$ cat config.mk
export PLATFORM = asap7
export DESIGN_NAME = seq_detect_param_flat
export DESIGN_NICKNAME = d
export VERILOG_FILES = /design/src/rtl/seq_detect_pkg.sv /design/src/rtl/seq_detect_if.sv /design/src/rtl/seq_sat_counter.sv /design/src/rtl/seq_detect_param.sv /design/src/flat_wrapper.sv
export SDC_FILE = /design/constraint.sdc
export NUM_CORES = 1
export LEC_CHECK = 0
export BUFFER_PORTS_ARGS = -buffer_cell BUFx3_ASAP7_75t_R
export CAP_MARGIN = 20
export CORE_MARGIN = 3
export CORE_UTILIZATION = 55
export CORNER = WC
export CTS_CLUSTER_DIAMETER = 5
export DETAILED_ROUTE_END_ITERATION = 7
export PLACE_DENSITY = 0.78
export SLEW_MARGIN = 20
export SYNTH_ARGS = -nofsm -noshare
export SYNTH_HDL_FRONTEND = slang
export SYNTH_SLANG_ARGS = --single-unit
$ cat constraint.sdc
# times in ps, capacitances in fF
create_clock -name i_clock -period 536 [get_ports i_clock]
set_clock_uncertainty 5 [all_clocks]
set_input_delay 107.2 -clock i_clock [delete_from_list [all_inputs] [get_ports i_clock]]
set_output_delay 107.2 -clock i_clock [all_outputs]
set_load 1 [all_outputs]
$ cat src/rtl/seq_detect_pkg.sv
// Shared constants and encodings for the parametrised serial pattern detector.
package seq_detect_pkg;
  localparam int         PAT_LEN_MIN     = 2;
  localparam int         PAT_LEN_MAX     = 32;
  localparam logic [3:0] DEFAULT_PATTERN = 4'b1010;

  typedef enum logic {OVL_OFF = 1'b0, OVL_ON = 1'b1} ovl_e;
  typedef enum logic {FILLING = 1'b0, ARMED = 1'b1} fill_state_e;
endpackage

$ cat src/rtl/seq_detect_if.sv
// Bit stream, configuration and status bundle of the pattern detector.
interface seq_detect_if #(
  parameter int PAT_LEN = 4,
  parameter int CNT_W   = 8
);
  logic               i_valid;
  logic               i_bit;
  logic               i_cfg_wr;
  logic [PAT_LEN-1:0] i_cfg_pattern;
  logic [PAT_LEN-1:0] i_cfg_mask;
  logic               i_cfg_overlap;
  logic               i_cnt_clr;
  logic               o_match;
  logic [CNT_W-1:0]   o_match_cnt;
  logic               o_cnt_sat;
  logic               o_armed;

  modport master (
    output i_valid, i_bit, i_cfg_wr, i_cfg_pattern, i_cfg_mask, i_cfg_overlap, i_cnt_clr,
    input  o_match, o_match_cnt, o_cnt_sat, o_armed
  );

  modport slave (
    input  i_valid, i_bit, i_cfg_wr, i_cfg_pattern, i_cfg_mask, i_cfg_overlap, i_cnt_clr,
    output o_match, o_match_cnt, o_cnt_sat, o_armed
  );
endinterface

$ cat src/rtl/seq_sat_counter.sv
// Saturating event counter: a clear wins over the old value, then the increment applies.
module seq_sat_counter #(
  parameter int W = 8
) (
  input  logic         i_clock,
  input  logic         i_reset,
  input  logic         i_inc,
  input  logic         i_clr,
  output logic [W-1:0] o_cnt,
  output logic         o_sat
);
  logic [W-1:0] cnt_q, cnt_d;
  logic         sat_q;

  // next count: clear-then-increment, holding at all-ones
  always_comb begin
    cnt_d = cnt_q;
    if (i_clr) begin
      cnt_d = i_inc ? W'(1) : {W{1'b0}};
    end else if (i_inc && !(&cnt_q)) begin
      cnt_d = cnt_q + W'(1);
    end else begin
      cnt_d = cnt_q;
    end
  end

  // count and saturation flag registered together
  always_ff @(posedge i_clock) begin
    if (i_reset) begin
      cnt_q <= {W{1'b0}};
      sat_q <= 1'b0;
    end else begin
      cnt_q <= cnt_d;
      sat_q <= &cnt_d;
    end
  end

  assign o_cnt = cnt_q;
  assign o_sat = sat_q;
endmodule

$ cat src/rtl/seq_detect_param.sv
// Serial pattern detector with programmable pattern, don't-care mask and overlap mode.
module seq_detect_param
  import seq_detect_pkg::*;
#(
  parameter int                 PAT_LEN         = 4,
  parameter logic [PAT_LEN-1:0] DEFAULT_PATTERN = PAT_LEN'(seq_detect_pkg::DEFAULT_PATTERN),
  parameter bit                 DEFAULT_OVERLAP = 1'b1,
  parameter int                 CNT_W           = 8
) (
  input logic         i_clock,
  input logic         i_reset,
  seq_detect_if.slave bus
);
  localparam int FW = $clog2(PAT_LEN + 1);

  generate
    if (PAT_LEN < PAT_LEN_MIN || PAT_LEN > PAT_LEN_MAX || CNT_W < 1) begin : g_bad_param
      $error("seq_detect_param: PAT_LEN must be 2..32 and CNT_W at least 1");
    end
  endgenerate

  logic [PAT_LEN-1:0] hist_q, hist_d, pat_q, pat_d, mask_q, mask_d, hist_n_s;
  logic [FW-1:0]      fill_q, fill_d, fill_n_s;
  ovl_e               ovl_q, ovl_d;
  fill_state_e        state_q, state_d;
  logic               match_q, match_d, hit_s;

  assign hist_n_s = {hist_q[PAT_LEN-2:0], bus.i_bit};
  assign fill_n_s = (fill_q == FW'(PAT_LEN)) ? fill_q : fill_q + FW'(1);
  assign hit_s    = (fill_n_s == FW'(PAT_LEN)) &&
                    (((hist_n_s ^ pat_q) & mask_q) == {PAT_LEN{1'b0}});

  // next-state for history, fill tracker and configuration
  always_comb begin
    hist_d  = hist_q;
    fill_d  = fill_q;
    pat_d   = pat_q;
    mask_d  = mask_q;
    ovl_d   = ovl_q;
    state_d = state_q;
    match_d = 1'b0;
    if (bus.i_cfg_wr) begin
      pat_d   = bus.i_cfg_pattern;
      mask_d  = bus.i_cfg_mask;
      ovl_d   = ovl_e'(bus.i_cfg_overlap);
      hist_d  = {PAT_LEN{1'b0}};
      fill_d  = {FW{1'b0}};
      state_d = FILLING;
    end else if (bus.i_valid) begin
      hist_d  = hist_n_s;
      fill_d  = fill_n_s;
      match_d = hit_s;
      case (state_q)
        FILLING: state_d = (fill_n_s == FW'(PAT_LEN)) ? ARMED : FILLING;
        ARMED:   state_d = ARMED;
        default: state_d = FILLING;
      endcase
      // non-overlapping mode restarts the window after every hit
      if (hit_s && ovl_q == OVL_OFF) begin
        fill_d  = {FW{1'b0}};
        state_d = FILLING;
      end else begin
        fill_d  = fill_n_s;
      end
    end else begin
      match_d = 1'b0;
    end
  end

  // state register
  always_ff @(posedge i_clock) begin
    if (i_reset) begin
      hist_q  <= {PAT_LEN{1'b0}};
      fill_q  <= {FW{1'b0}};
      pat_q   <= DEFAULT_PATTERN;
      mask_q  <= {PAT_LEN{1'b1}};
      ovl_q   <= ovl_e'(DEFAULT_OVERLAP);
      state_q <= FILLING;
      match_q <= 1'b0;
    end else begin
      hist_q  <= hist_d;
      fill_q  <= fill_d;
      pat_q   <= pat_d;
      mask_q  <= mask_d;
      ovl_q   <= ovl_d;
      state_q <= state_d;
      match_q <= match_d;
    end
  end

  seq_sat_counter #(.W(CNT_W)) u_cnt (
    .i_clock (i_clock),
    .i_reset (i_reset),
    .i_inc   (match_d),
    .i_clr   (bus.i_cnt_clr),
    .o_cnt   (bus.o_match_cnt),
    .o_sat   (bus.o_cnt_sat)
  );

  assign bus.o_match = match_q;
  assign bus.o_armed = (state_q == ARMED);
endmodule

$ cat src/flat_wrapper.sv
// flat-port wrapper written by rule: the top's interface ports become plain ports
module seq_detect_param_flat import seq_detect_pkg::*;
#(
  parameter int                 PAT_LEN         = 4,
  parameter logic [PAT_LEN-1:0] DEFAULT_PATTERN = PAT_LEN'(seq_detect_pkg::DEFAULT_PATTERN),
  parameter bit                 DEFAULT_OVERLAP = 1'b1,
  parameter int                 CNT_W           = 8
)
  (i_clock, i_reset, bus_i_valid, bus_i_bit, bus_i_cfg_wr, bus_i_cfg_pattern, bus_i_cfg_mask, bus_i_cfg_overlap, bus_i_cnt_clr, bus_o_match, bus_o_match_cnt, bus_o_cnt_sat, bus_o_armed);
  seq_detect_if #(.PAT_LEN(PAT_LEN), .CNT_W(CNT_W)) bus_i ();
  input logic i_clock;
  input logic i_reset;
  input wire logic [$bits(bus_i.i_valid)-1:0] bus_i_valid;
  input wire logic [$bits(bus_i.i_bit)-1:0] bus_i_bit;
  input wire logic [$bits(bus_i.i_cfg_wr)-1:0] bus_i_cfg_wr;
  input wire logic [$bits(bus_i.i_cfg_pattern)-1:0] bus_i_cfg_pattern;
  input wire logic [$bits(bus_i.i_cfg_mask)-1:0] bus_i_cfg_mask;
  input wire logic [$bits(bus_i.i_cfg_overlap)-1:0] bus_i_cfg_overlap;
  input wire logic [$bits(bus_i.i_cnt_clr)-1:0] bus_i_cnt_clr;
  output wire logic [$bits(bus_i.o_match)-1:0] bus_o_match;
  output wire logic [$bits(bus_i.o_match_cnt)-1:0] bus_o_match_cnt;
  output wire logic [$bits(bus_i.o_cnt_sat)-1:0] bus_o_cnt_sat;
  output wire logic [$bits(bus_i.o_armed)-1:0] bus_o_armed;
  assign bus_i.i_valid = bus_i_valid;
  assign bus_i.i_bit = bus_i_bit;
  assign bus_i.i_cfg_wr = bus_i_cfg_wr;
  assign bus_i.i_cfg_pattern = bus_i_cfg_pattern;
  assign bus_i.i_cfg_mask = bus_i_cfg_mask;
  assign bus_i.i_cfg_overlap = bus_i_cfg_overlap;
  assign bus_i.i_cnt_clr = bus_i_cnt_clr;
  assign bus_o_match = bus_i.o_match;
  assign bus_o_match_cnt = bus_i.o_match_cnt;
  assign bus_o_cnt_sat = bus_i.o_cnt_sat;
  assign bus_o_armed = bus_i.o_armed;
  seq_detect_param #(.PAT_LEN(PAT_LEN), .DEFAULT_PATTERN(DEFAULT_PATTERN), .DEFAULT_OVERLAP(DEFAULT_OVERLAP), .CNT_W(CNT_W)) u_core (.i_clock(i_clock), .i_reset(i_reset), .bus(bus_i));
endmodule
After elaboration in Yosys (flattened, before gate mapping)
Cells that the tools add are included.
{"block": "classes", "n_mux": 10, "eq_ne": 2, "add_sub_neg": 2, "bitwise": 4, "n_reduce_logical": 8}
{"operator": "$mux W8", "n": 2}
{"operator": "$reduce_and A8 Y1", "n": 2}
{"operator": "$add A8 B1 Y8 const B", "n": 1}
{"operator": "$eq A3 B3 Y1 const B", "n": 2}
{"operator": "$mux W3", "n": 2}
{"operator": "$mux W1", "n": 5}
{"operator": "$and A4 B4 Y4", "n": 1}
{"operator": "$logic_not A4 Y1", "n": 1}
{"operator": "$xor A4 B4 Y4", "n": 1}
{"operator": "$add A3 B1 Y3 const B", "n": 1}
{"operator": "$logic_and A1 B1 Y1", "n": 3}
{"operator": "$not A1 Y1", "n": 2}
{"operator": "$pmux W1 S2", "n": 1}
{"operator": "$reduce_or A2 Y1", "n": 1}
{"operator": "$logic_not A1 Y1", "n": 1}
{"block": "word_totals", "regBits": 26, "wordCells": 35, "out_inout_bits": 11}

Longest topological paths before layout
Gate-level depths: netlist of run 1.
{"block": "logic_depth", "ltp_word": 10, "mapped_depth": 8}

Hierarchy
Synthesis of run 1 repeated with hierarchy kept, for this count alone.
{"block": "unflattened", "cells_unflattened": 150, "hier_area_um2": 19.391}
{"module": "seq_detect_param", "cells_per_inst": 90, "area_each_um2": 11.839, "n_inst": 1}
{"module": "seq_sat_counter", "cells_per_inst": 60, "area_each_um2": 7.552, "n_inst": 1}

Least setup slack after synthesis of run 1
No wires, ideal clock.
{"block": "synth_path", "kind": "register to register", "startpoint": "register u_core.u_cnt.cnt_q[1], in the netlist u_core.u_cnt.o_cnt[1]", "endpoint": "register u_core.u_cnt.cnt_q[4], in the netlist u_core.u_cnt.o_cnt[4]", "path_slack_ps": 81.4, "arrival_time_ps": 441.6, "path_buffers": 1, "t_required_ps": 523.1, "synth_period_minus_slack_ps": 454.6, "stages_incl_launch_ff": 8, "path_cell_list": "DFFHQNx1 OR4x1 OR2x2 OR4x2 AND5x1 AO21x1 OA211x2 BUFx6f"}
{"block": "synth_via", "elab_chain_cells": 5}
{"item": "start, declared", "line_no": "seq_sat_counter.sv:12", "rtl": "logic [W-1:0] cnt_q, cnt_d;"}
{"item": "start signal, assigned", "line_no": "seq_sat_counter.sv:30", "rtl": "cnt_q <= {W{1'b0}};"}
{"item": "start signal, assigned", "line_no": "seq_sat_counter.sv:33", "rtl": "cnt_q <= cnt_d;"}
{"item": "branches (longest 3 deep; another with $add A8 B1 Y8)"}
{"item": "$mux W8 (*)", "line_no": "seq_sat_counter.sv:20", "rtl": "end else if (i_inc && !(&cnt_q)) begin"}
{"item": "$mux W8 (*)", "line_no": "seq_sat_counter.sv:18", "rtl": "if (i_clr) begin"}
Mark *: on every way between the ends.
A chain may end at the register's enable or synchronous reset.

Worst setup path in the final report of run 1
{"block": "layout_path", "startpoint": "register u_core.u_cnt.cnt_q[1], in the netlist u_core.u_cnt.o_cnt[1]", "endpoint": "register u_core.u_cnt.sat_q, in the netlist u_core.u_cnt.o_sat"}
{"block": "layout_via", "elab_chain_cells": 6}
{"item": "branches (longest 3 deep; another with $add A8 B1 Y8)"}
{"item": "$mux W8 (*)", "line_no": "seq_sat_counter.sv:20"}
{"item": "$mux W8 (*)", "line_no": "seq_sat_counter.sv:18"}
{"item": "$reduce_and A8 Y1 (*)", "line_no": "seq_sat_counter.sv:34", "rtl": "sat_q <= &cnt_d;"}
{"item": "end signal, assigned", "line_no": "seq_sat_counter.sv:34"}
{"item": "end, declared", "line_no": "seq_sat_counter.sv:13", "rtl": "logic sat_q;"}
Marks and branches as above.

==> run_results.csv, run 1 <==
group,metric,value,unit
outcome,status,"completed",
power_and_ir_drop,cellPowerDensity,3600,mW/mm^2
floorplanning,dieWidth,11.8,um
power_and_ir_drop,worst_ir_drop_vdd,2490,uV
power_and_ir_drop,leakage,0.280,uW
timing,tightest_slew,104,ps
critical_path,crit_arrival,532,ps
routing,highest_layer,"M5",
synthesis,synthTopCellsByArea,"DFFHQNx1 41%, XNOR2x2 6.9%, NAND2x1 6.1%",
floorplanning,rows,20,
run,drv_cap,0,
routing,drt_wl_total,361,um
synthesis,syn_avg_cell_area,0.128,sq um
clock_network,ctsHoldBuffers,0,
global_route,overflow,0,
routing,drt_iter0_drc,18,
clock_network,cts-buffers-inserted,3,
clock_network,cts_setup_buffers,0,
clock_network,cts_sinks,26,
timing,setup_viol,0,
global_route,grt_first_pass_wirelength,582,um
cells_and_area,area_growth,15.3,%
timing,hold_viol_final,0,
floorplanning,core_region_area,31.2,sq um
power_and_ir_drop,p_seq_frac,0.612,
timing,period_share,0.887,
synthesis,yosys-top-cells-count,"26 x DFFHQNx1, 21 x INVx1, 13 x NAND2x1",
synthesis,synth_top_area_frac,0.407,
synthesis,yosysSeqAreaShare,0.407,
placed_design,post-place-cells,201,
cells_and_area,diodes,0,
clock_network,path_clk_slew,67,ps
hold_path,hp-class,"input pin to flip-flop",
routing,dr_wl_m4,51,um
cells_and_area,final_area,21.5,sq um
floorplanning,initial_utilization,0.598,
critical_path,cp.required,593,ps
routing,wl_m3,146,um
routing,via_count,1253,
clock_network,cts.htree.levels,1,
placed_design,placed_cell_area,21.2,sq um
clock_network,clk_latency,78,ps
placed_design,portBuffers,25,
timing,fin_setup_tns,0,ps
routing,wl_per_cell,1.76,um
synthesis,synth_seq_cells,26,
placed_design,gp_congestion,0.508,
synthesis,synth_cells,146,
routing,wl_m2,147,um
routing,drc,0,
power_and_ir_drop,power.total,77.5,uW
floorplanning,die_area,140,sq um
power_and_ir_drop,power_frac_clock,0.269,
critical_path,cp-end-kind,"flip-flop",
clock_network,cts_tree,"done",
timing,layout_min_cycle_time,475,ps
power_and_ir_drop,pwr-share-comb,0.119,
routing,dr.pass1.iters,3,
synthesis,synth_top_area_cell,"DFFHQNx1",
clock_network,cts_resized,0,
critical_path,startpoint_type,"flip-flop",
critical_path,critPathKind,"flip-flop to flip-flop",
cells_and_area,instances_no_fill,205,
global_route,grt_max_degree,18,
synthesis,yosys_warnings,1,
synthesis,ys.flop_type,"DFFHQNx1",
synthesis,synth_nets,161,
power_and_ir_drop,p_int,58.8,uW
floorplanning,fp.dieH,11.8,um
placed_design,hpwl,298,um
timing,max_freq,2100,MHz
routing,via_per_inst,6.11,
clock_network,clockRootBuffer,"BUFx2",
synthesis,synth_most_common_cell,"DFFHQNx1",
floorplanning,ios,26,
power_and_ir_drop,switching_share,0.237,
synthesis,synth.distinct_cells,25,
timing,slew_headroom,0.675,
critical_path,worstPathMaxFanout,6,
synthesis,async_flop_share,0,
global_route,track_usage,0.0325,
clock_network,cts_buffer_depth,2,
synthesis,syn-cell-area,18.6,sq um
cells_and_area,drive_gt1_frac,0.442,
power_and_ir_drop,p_switching,18.4,uW
routing,drtAntennaViolNets,0,
timing,slew_violations,0,
global_route,grt_pass1_vias,1223,
timing,grt_setup_unrepaired,"false",
cells_and_area,nets,181,
-- kinds of logic (layout without fill, tap and decap cells) --
kind of cell | Yosys count | after routing | share of synthesized area
xor gates and xnor gates | 9 | 9 | 0.0774
buffers and inverters | 32 | 51 | 0.0977
DFF | 26 | 26 | 0.407
AOI/OAI and AO/OA | 24 | 24 | 0.139
and+or+nand+nor | 55 | 55 | 0.279
-- state kept, by name, summed over array words and instances (netlist names) --
signal,count
u_core.bus.o_armed,1
u_core.bus.o_match,1
u_core.fill_q,3
u_core.hist_q,3
u_core.mask_q,4
u_core.ovl_q,1
u_core.pat_q,4
u_core.u_cnt.o_cnt,8
u_core.u_cnt.o_sat,1
-- worst paths after layout --
kind	from	endpoint	slack, ps	depth (start not counted)
worst max-delay path	u_core.u_cnt.o_cnt[1]	u_core.u_cnt.o_sat	61	6
worst min-delay path	bus_i_cnt_clr	u_core.u_cnt.o_cnt[0]	55	2
worst max register to register	u_core.u_cnt.o_cnt[1]	u_core.u_cnt.o_sat	61	6
worst min register to register	u_core.u_cnt.o_cnt[7]	u_core.u_cnt.o_cnt[7]	86	1
-- power by group through the flow --
stage / combinational [uW] / sequential, uW / clock [uW]
2_1_floorplan: 7.00 / 49.1 / 0
3_3_place_gp: 9.09 / 49.3 / 0
3_5_place_dp: 9.23 / 49.3 / 0
4_1_cts: 9.26 / 47.5 / 21.0
5_1_grt: 9.73 / 47.6 / 22.6
6_report: 9.22 / 47.5 / 20.8
-- per-stage QoR --
step	utilization	hold WS (ps)	setup WS, ps
floorplan	-	79.0	81.4
global route	0.689	46.8	51.8
finish	0.689	54.7	60.7
CTS	0.689	53.7	64.2
detailed placement	0.679	86.6	69.8
global placement	0.679	86.3	76.6
-- metal layers --
layer  vias up  global-route usage
M2         669              0.0708
M4          12              0.0240
M7           -                   0
M6           0                   0
M5           0              0.0129
M3          55              0.0539
M1         517                   -
-- critical path, cell delays in order (launching register included) --
cell	delay (ps)
DFFHQNx1	112
OR4x1	68
OR2x2	45
OR4x2	87
AND4x2	40
XNOR2x2	44
AND5x1	59
-- layout make-up --
type | instances | area (sq um)
multi-input combinational | 88 | 9.24
sequential | 26 | 7.58
fill | 198 | 9.70
timing repair buffer | 26 | 2.26
tap | 40 | 1.17
clock buffer | 4 | 0.335
inverter | 21 | 0.919
-- layout by cell type, fill, tap and decap left out, drive strengths merged --
| cell type | instances |
|---|---|
| OA211 | 9 |
| OR5 | 1 |
| OA22 | 3 |
| NAND2 | 13 |
| AO21 | 10 |
| AND3 | 5 |
| DFFHQN | 26 |
| INV | 21 |
| AND5 | 2 |
| NAND3 | 1 |
| XNOR2 | 8 |
| BUF | 30 |
| AND4 | 6 |
| AOI21 | 1 |
| OR4 | 3 |
| OR2 | 7 |
| XOR2 | 1 |
| OAI21 | 1 |
| NOR2 | 4 |
| OR3 | 5 |
| AND2 | 8 |
No activity file was read; power rests on OpenSTA's default activity.
==> inputs of run 2 (changes only) <==
- PLACE_DENSITY: 0.78 -> 0.84
==> run 2 against run 1 <==
Cell count shrank 0.49%. Highest routed layer unchanged. Combinational power about the same. Register-to-register slack got worse by 2 ps. Non-clock buffer count unchanged. Sequential power barely moved. Power down 4.8%. Final area fell by 0.54%. Flip-flop and latch count unchanged.
==> run_results.csv, run 2 (same netlist as run 1, synthesis figures left out) <==
group,metric,value,unit
clock_network,cts.htree.levels,1,
floorplanning,initial_utilization,0.598,
timing,layout_min_cycle_time,477,ps
placed_design,portBuffers,25,
clock_network,clockRootBuffer,"BUFx2",
floorplanning,ios,26,
timing,max_freq,2100,MHz
placed_design,gp_congestion,0.472,
hold_path,hp-class,"input pin to flip-flop",
timing,tightest_slew,102,ps
clock_network,cts_tree,"done",
critical_path,r2r_setup_slack,59,ps
routing,wl_m3,142,um
timing,period_share,0.890,
hold_path,hold_depth,2,
global_route,track_usage,0.0310,
clock_network,cts_buffer_depth,2,
run,drv_cap,0,
timing,slew_headroom,0.682,
clock_network,cts_setup_buffers,0,
power_and_ir_drop,cellPowerDensity,3450,mW/mm^2
power_and_ir_drop,worst_ir_drop_vdd,2170,uV
critical_path,cp-end-kind,"flip-flop",
routing,drt_wl_total,349,um
hold_path,whs_endpoint,"u_core.u_cnt.o_cnt[0]",
timing,setup_viol,0,
global_route,grt_max_degree,18,
routing,dr.pass1.iters,2,
critical_path,startpoint_type,"flip-flop",
floorplanning,die_area,140,sq um
routing,via_count,1244,
critical_path,crit_arrival,531,ps
floorplanning,fp.dieH,11.8,um
placed_design,hpwl,284,um
clock_network,cts_resized,0,
outcome,status,"completed",
timing,slew_violations,0,
critical_path,r2r-end,"u_core.u_cnt.o_sat",
timing,whs,57.6,ps
critical_path,cp.required,590,ps
routing,wl_m2,125,um
clock_network,clk_latency,73,ps
clock_network,cts-buffers-inserted,3,
critical_path,reg2reg_depth,6,
cells_and_area,drive_gt1_frac,0.439,
cells_and_area,largest_register_ffs,8,
global_route,overflow,0,
cells_and_area,instances_no_fill,204,
placed_design,post-place-cells,201,
cells_and_area,nets,181,
clock_network,path_clk_slew,63,ps
power_and_ir_drop,leakage,0.278,uW
timing,fin_setup_tns,0,ps
timing,hold_viol_final,0,
floorplanning,core_region_area,31.2,sq um
critical_path,critPathKind,"flip-flop to flip-flop",
cells_and_area,diodes,0,
clock_network,ctsHoldBuffers,0,
routing,dr_wl_m4,49,um
global_route,grt_pass1_vias,1175,
routing,drtAntennaViolNets,0,
cells_and_area,layout_commonest_cell,"DFFHQNx1",
clock_network,cts_sinks,26,
global_route,grt_first_pass_wirelength,556,um
floorplanning,dieWidth,11.8,um
critical_path,worstReg2RegStart,"u_core.u_cnt.o_cnt[1]",
cells_and_area,final_cell_mix,"26 x DFFHQNx1, 25 x BUFx3, 21 x INVx1, 13 x NAND2x1, 10 x AO21x1",
routing,via_per_inst,6.10,
routing,wl_per_cell,1.71,um
timing,grt_setup_unrepaired,"false",
critical_path,worstPathMaxFanout,6,
cells_and_area,fillers,171,
floorplanning,rows,20,
hold_path,min_from,"bus_i_cnt_clr",
routing,drt_iter0_drc,48,
routing,drc,0,
cells_and_area,area_growth,14.7,%
==> run 2: per-layer routing <==
layer  track usage  share of wire  vias to the layer above
M3          0.0520           0.41                       76
M1               -              -                      516
M5          0.0196          0.092                        0
M2          0.0613           0.36                      630
M7               0              0                        -
M6               0              0                        0
M4          0.0216           0.14                       22
==> run 2: how the worst max path moves through the flow <==
| stage | startpoint | endpoint | slack [ps] | cells past startpoint |
|---|---|---|---|---|
| 2_1_floorplan | u_core.u_cnt.o_cnt[1] | u_core.u_cnt.o_cnt[4] | 81 | 7 |
| 3_3_place_gp | u_core.u_cnt.o_cnt[1] | u_core.u_cnt.o_sat | 76 | 6 |
| 3_5_place_dp | u_core.u_cnt.o_cnt[1] | u_core.u_cnt.o_sat | 72 | 6 |
| 4_1_cts | u_core.u_cnt.o_cnt[1] | u_core.u_cnt.o_sat | 62 | 6 |
| 5_1_grt | u_core.u_cnt.o_cnt[1] | u_core.u_cnt.o_sat | 51 | 6 |
| 6_report | u_core.u_cnt.o_cnt[1] | u_core.u_cnt.o_sat | 59 | 6 |
==> run 2: per-stage QoR <==
stage	worst slack, ps	util	instance area (sq um)	power, uW
2_1_floorplan	81.4	-	18.6	56.1
3_3_place_gp	75.7	0.679	21.2	58.3
3_5_place_dp	71.6	0.679	21.2	58.5
4_1_cts	62.2	0.686	21.4	74.1
5_1_grt	51.3	0.686	21.4	76.0
6_report	59.0	0.686	21.4	73.8
==> run 2: worst max-delay path: stages, from the launching register on <==
cell and delay (ps):
DFFHQNx1 111, OR4x1 70, OR2x2 46, OR4x2 86, AND4x2 39, XNOR2x2 44, AND5x1 59
==> run 2: final cells by class <==
class | count | area, sq um | area share
clock buffer | 3 | 0.219 | 0.0102
timing repair buffer | 26 | 2.26 | 0.106
multi-input combinational | 88 | 9.24 | 0.432
sequential | 26 | 7.58 | 0.354
inverter | 21 | 0.919 | 0.0429
tap | 40 | 1.17 | 0.0545
==> run 2: power by group <==
part / total (uW) / switching, uW / internal (uW)
combinational: 9.20 / 3.64 / 5.36
sequential: 47.4 / 1.09 / 46.3
clock: 17.1 / 12.6 / 4.56
total: 73.8 / 17.3 / 56.2
==> inputs of run 3 (changes only) <==
- GPL_ROUTABILITY_DRIVEN: default -> 1
- PLACE_DENSITY: 0.84 -> 0.76
==> run 3 against run 2 <==
First-iteration DRC count is 77% lower. Sequential power hardly changed. Cell count is 0.49% higher. Register-to-register slack hardly changed. Utilization is 0.37 points higher. Largest power group unchanged. Highest routed layer unchanged.
==> run_results.csv, run 3 (same netlist as run 1, synthesis figures left out) <==
group,metric,value,unit
routing,via_count,1180,
floorplanning,ios,26,
global_route,track_usage,0.0310,
outcome,status,"completed",
critical_path,startpoint_type,"flip-flop",
timing,max_freq,2100,MHz
clock_network,clockRootBuffer,"BUFx2",
power_and_ir_drop,power.total,76.9,uW
power_and_ir_drop,switching_share,0.231,
clock_network,cts_resized,0,
routing,drt_iter0_drc,11,
power_and_ir_drop,p_int,58.8,uW
global_route,grt_max_degree,18,
critical_path,cp-end-kind,"flip-flop",
floorplanning,die_area,140,sq um
critical_path,crit_arrival,532,ps
critical_path,worstPathMaxFanout,6,
timing,hold_viol_final,0,
cells_and_area,layout_commonest_cell,"DFFHQNx1",
placed_design,placed_cell_area,21.2,sq um
critical_path,critPathKind,"flip-flop to flip-flop",
cells_and_area,nets,181,
power_and_ir_drop,power_frac_clock,0.263,
floorplanning,fp.dieH,11.8,um
clock_network,clk_latency,74,ps
timing,tightest_slew,107,ps
timing,slew_violations,0,
power_and_ir_drop,worst_ir_drop_vdd,2170,uV
timing,layout_min_cycle_time,477,ps
floorplanning,dieWidth,11.8,um
clock_network,ctsHoldBuffers,0,
timing,whs,57.9,ps
cells_and_area,area_growth,15.3,%
clock_network,path_clk_slew,65,ps
floorplanning,core_region_area,31.2,sq um
cells_and_area,largest_register_ffs,8,
clock_network,cts_setup_buffers,0,
global_route,grt_first_pass_wirelength,553,um
routing,via_per_inst,5.76,
clock_network,cts_tree,"done",
global_route,overflow,0,
hold_path,hp-class,"input pin to flip-flop",
timing,setup_viol,0,
timing,period_share,0.890,
placed_design,hpwl,294,um
clock_network,cts-buffers-inserted,3,
cells_and_area,final_area,21.5,sq um
power_and_ir_drop,leakage,0.280,uW
power_and_ir_drop,p_seq_frac,0.617,
routing,drt_wl_total,353,um
placed_design,post-place-cells,201,
cells_and_area,final_cell_mix,"26 x DFFHQNx1, 25 x BUFx3, 21 x INVx1, 13 x NAND2x1, 10 x AO21x1",
critical_path,cp.required,591,ps
timing,slew_headroom,0.665,
power_and_ir_drop,p_switching,17.8,uW
routing,dr.pass1.iters,2,
routing,wl_per_cell,1.72,um
routing,drtAntennaViolNets,0,
timing,fin_setup_tns,0,ps
floorplanning,rows,20,
power_and_ir_drop,pwr-share-comb,0.121,
global_route,grt_pass1_vias,1185,
clock_network,cts.htree.levels,1,
placed_design,gp_congestion,0.501,
run,drv_cap,0,
clock_network,cts_sinks,26,
clock_network,cts_buffer_depth,2,
floorplanning,initial_utilization,0.598,
timing,grt_setup_unrepaired,"false",
routing,drc,0,
power_and_ir_drop,cellPowerDensity,3570,mW/mm^2
cells_and_area,drive_gt1_frac,0.442,
cells_and_area,diodes,0,
cells_and_area,instances_no_fill,205,
placed_design,portBuffers,25,
-- run 3: changes by cell type in the layout (fill, tap and decap cells not counted), sizes merged --
cell | before | now
BUF | 29 | 30
-- run 3: power groups by stage --
stage / Clock (uW) / Combinational [uW] / Sequential (uW)
2_1_floorplan: 0 / 7.00 / 49.1
3_3_place_gp: 0 / 9.17 / 49.2
3_5_place_dp: 0 / 9.27 / 49.3
4_1_cts: 20.5 / 9.32 / 47.4
5_1_grt: 21.6 / 9.77 / 47.5
6_report: 20.2 / 9.29 / 47.4
-- run 3: layout make-up --
class,instances,area [sq um]
Clock buffer,4,0.335
Fill cell,179,9.70
Inverter,21,0.919
Multi-Input combinational cell,88,9.24
Sequential cell,26,7.58
Tap cell,40,1.17
Timing Repair Buffer,26,2.26
-- run 3: path summary, 6_finish.rpt --
check | cells past startpoint | slack [ps] | startpoint | endpoint
hold reg to reg | 1 | 92 | u_core.u_cnt.o_cnt[7] | u_core.u_cnt.o_cnt[7]
hold / removal | 2 | 58 | bus_i_cnt_clr | u_core.u_cnt.o_cnt[0]
setup reg to reg | 6 | 59 | u_core.u_cnt.o_cnt[1] | u_core.u_cnt.o_sat
setup / recovery | 6 | 59 | u_core.u_cnt.o_cnt[1] | u_core.u_cnt.o_sat
-- run 3: critical path, cell delays in order, from the launching register on --
cell,delay [ps]
DFFHQNx1,113
OR4x1,70
OR2x2,46
OR4x2,86
AND4x2,39
XNOR2x2,44
AND5x1,59
-- run 3: through the flow --
step,utilization,worst slack (ps)
finish,0.689,59.0
CTS,0.689,62.2
global placement,0.679,76.2
global route,0.689,52.6
detailed placement,0.679,68.1
floorplan,-,81.4
-- run 3: metal layers --
layer | vias to the layer above | GRT usage | wire (um)
M1 | 517 | - | -
M2 | 585 | 0.0680 | 147
M3 | 63 | 0.0502 | 135
M4 | 15 | 0.0199 | 44
M5 | 0 | 0.0161 | 26
M6 | 0 | 0 | 0
M7 | - | 0 | 0
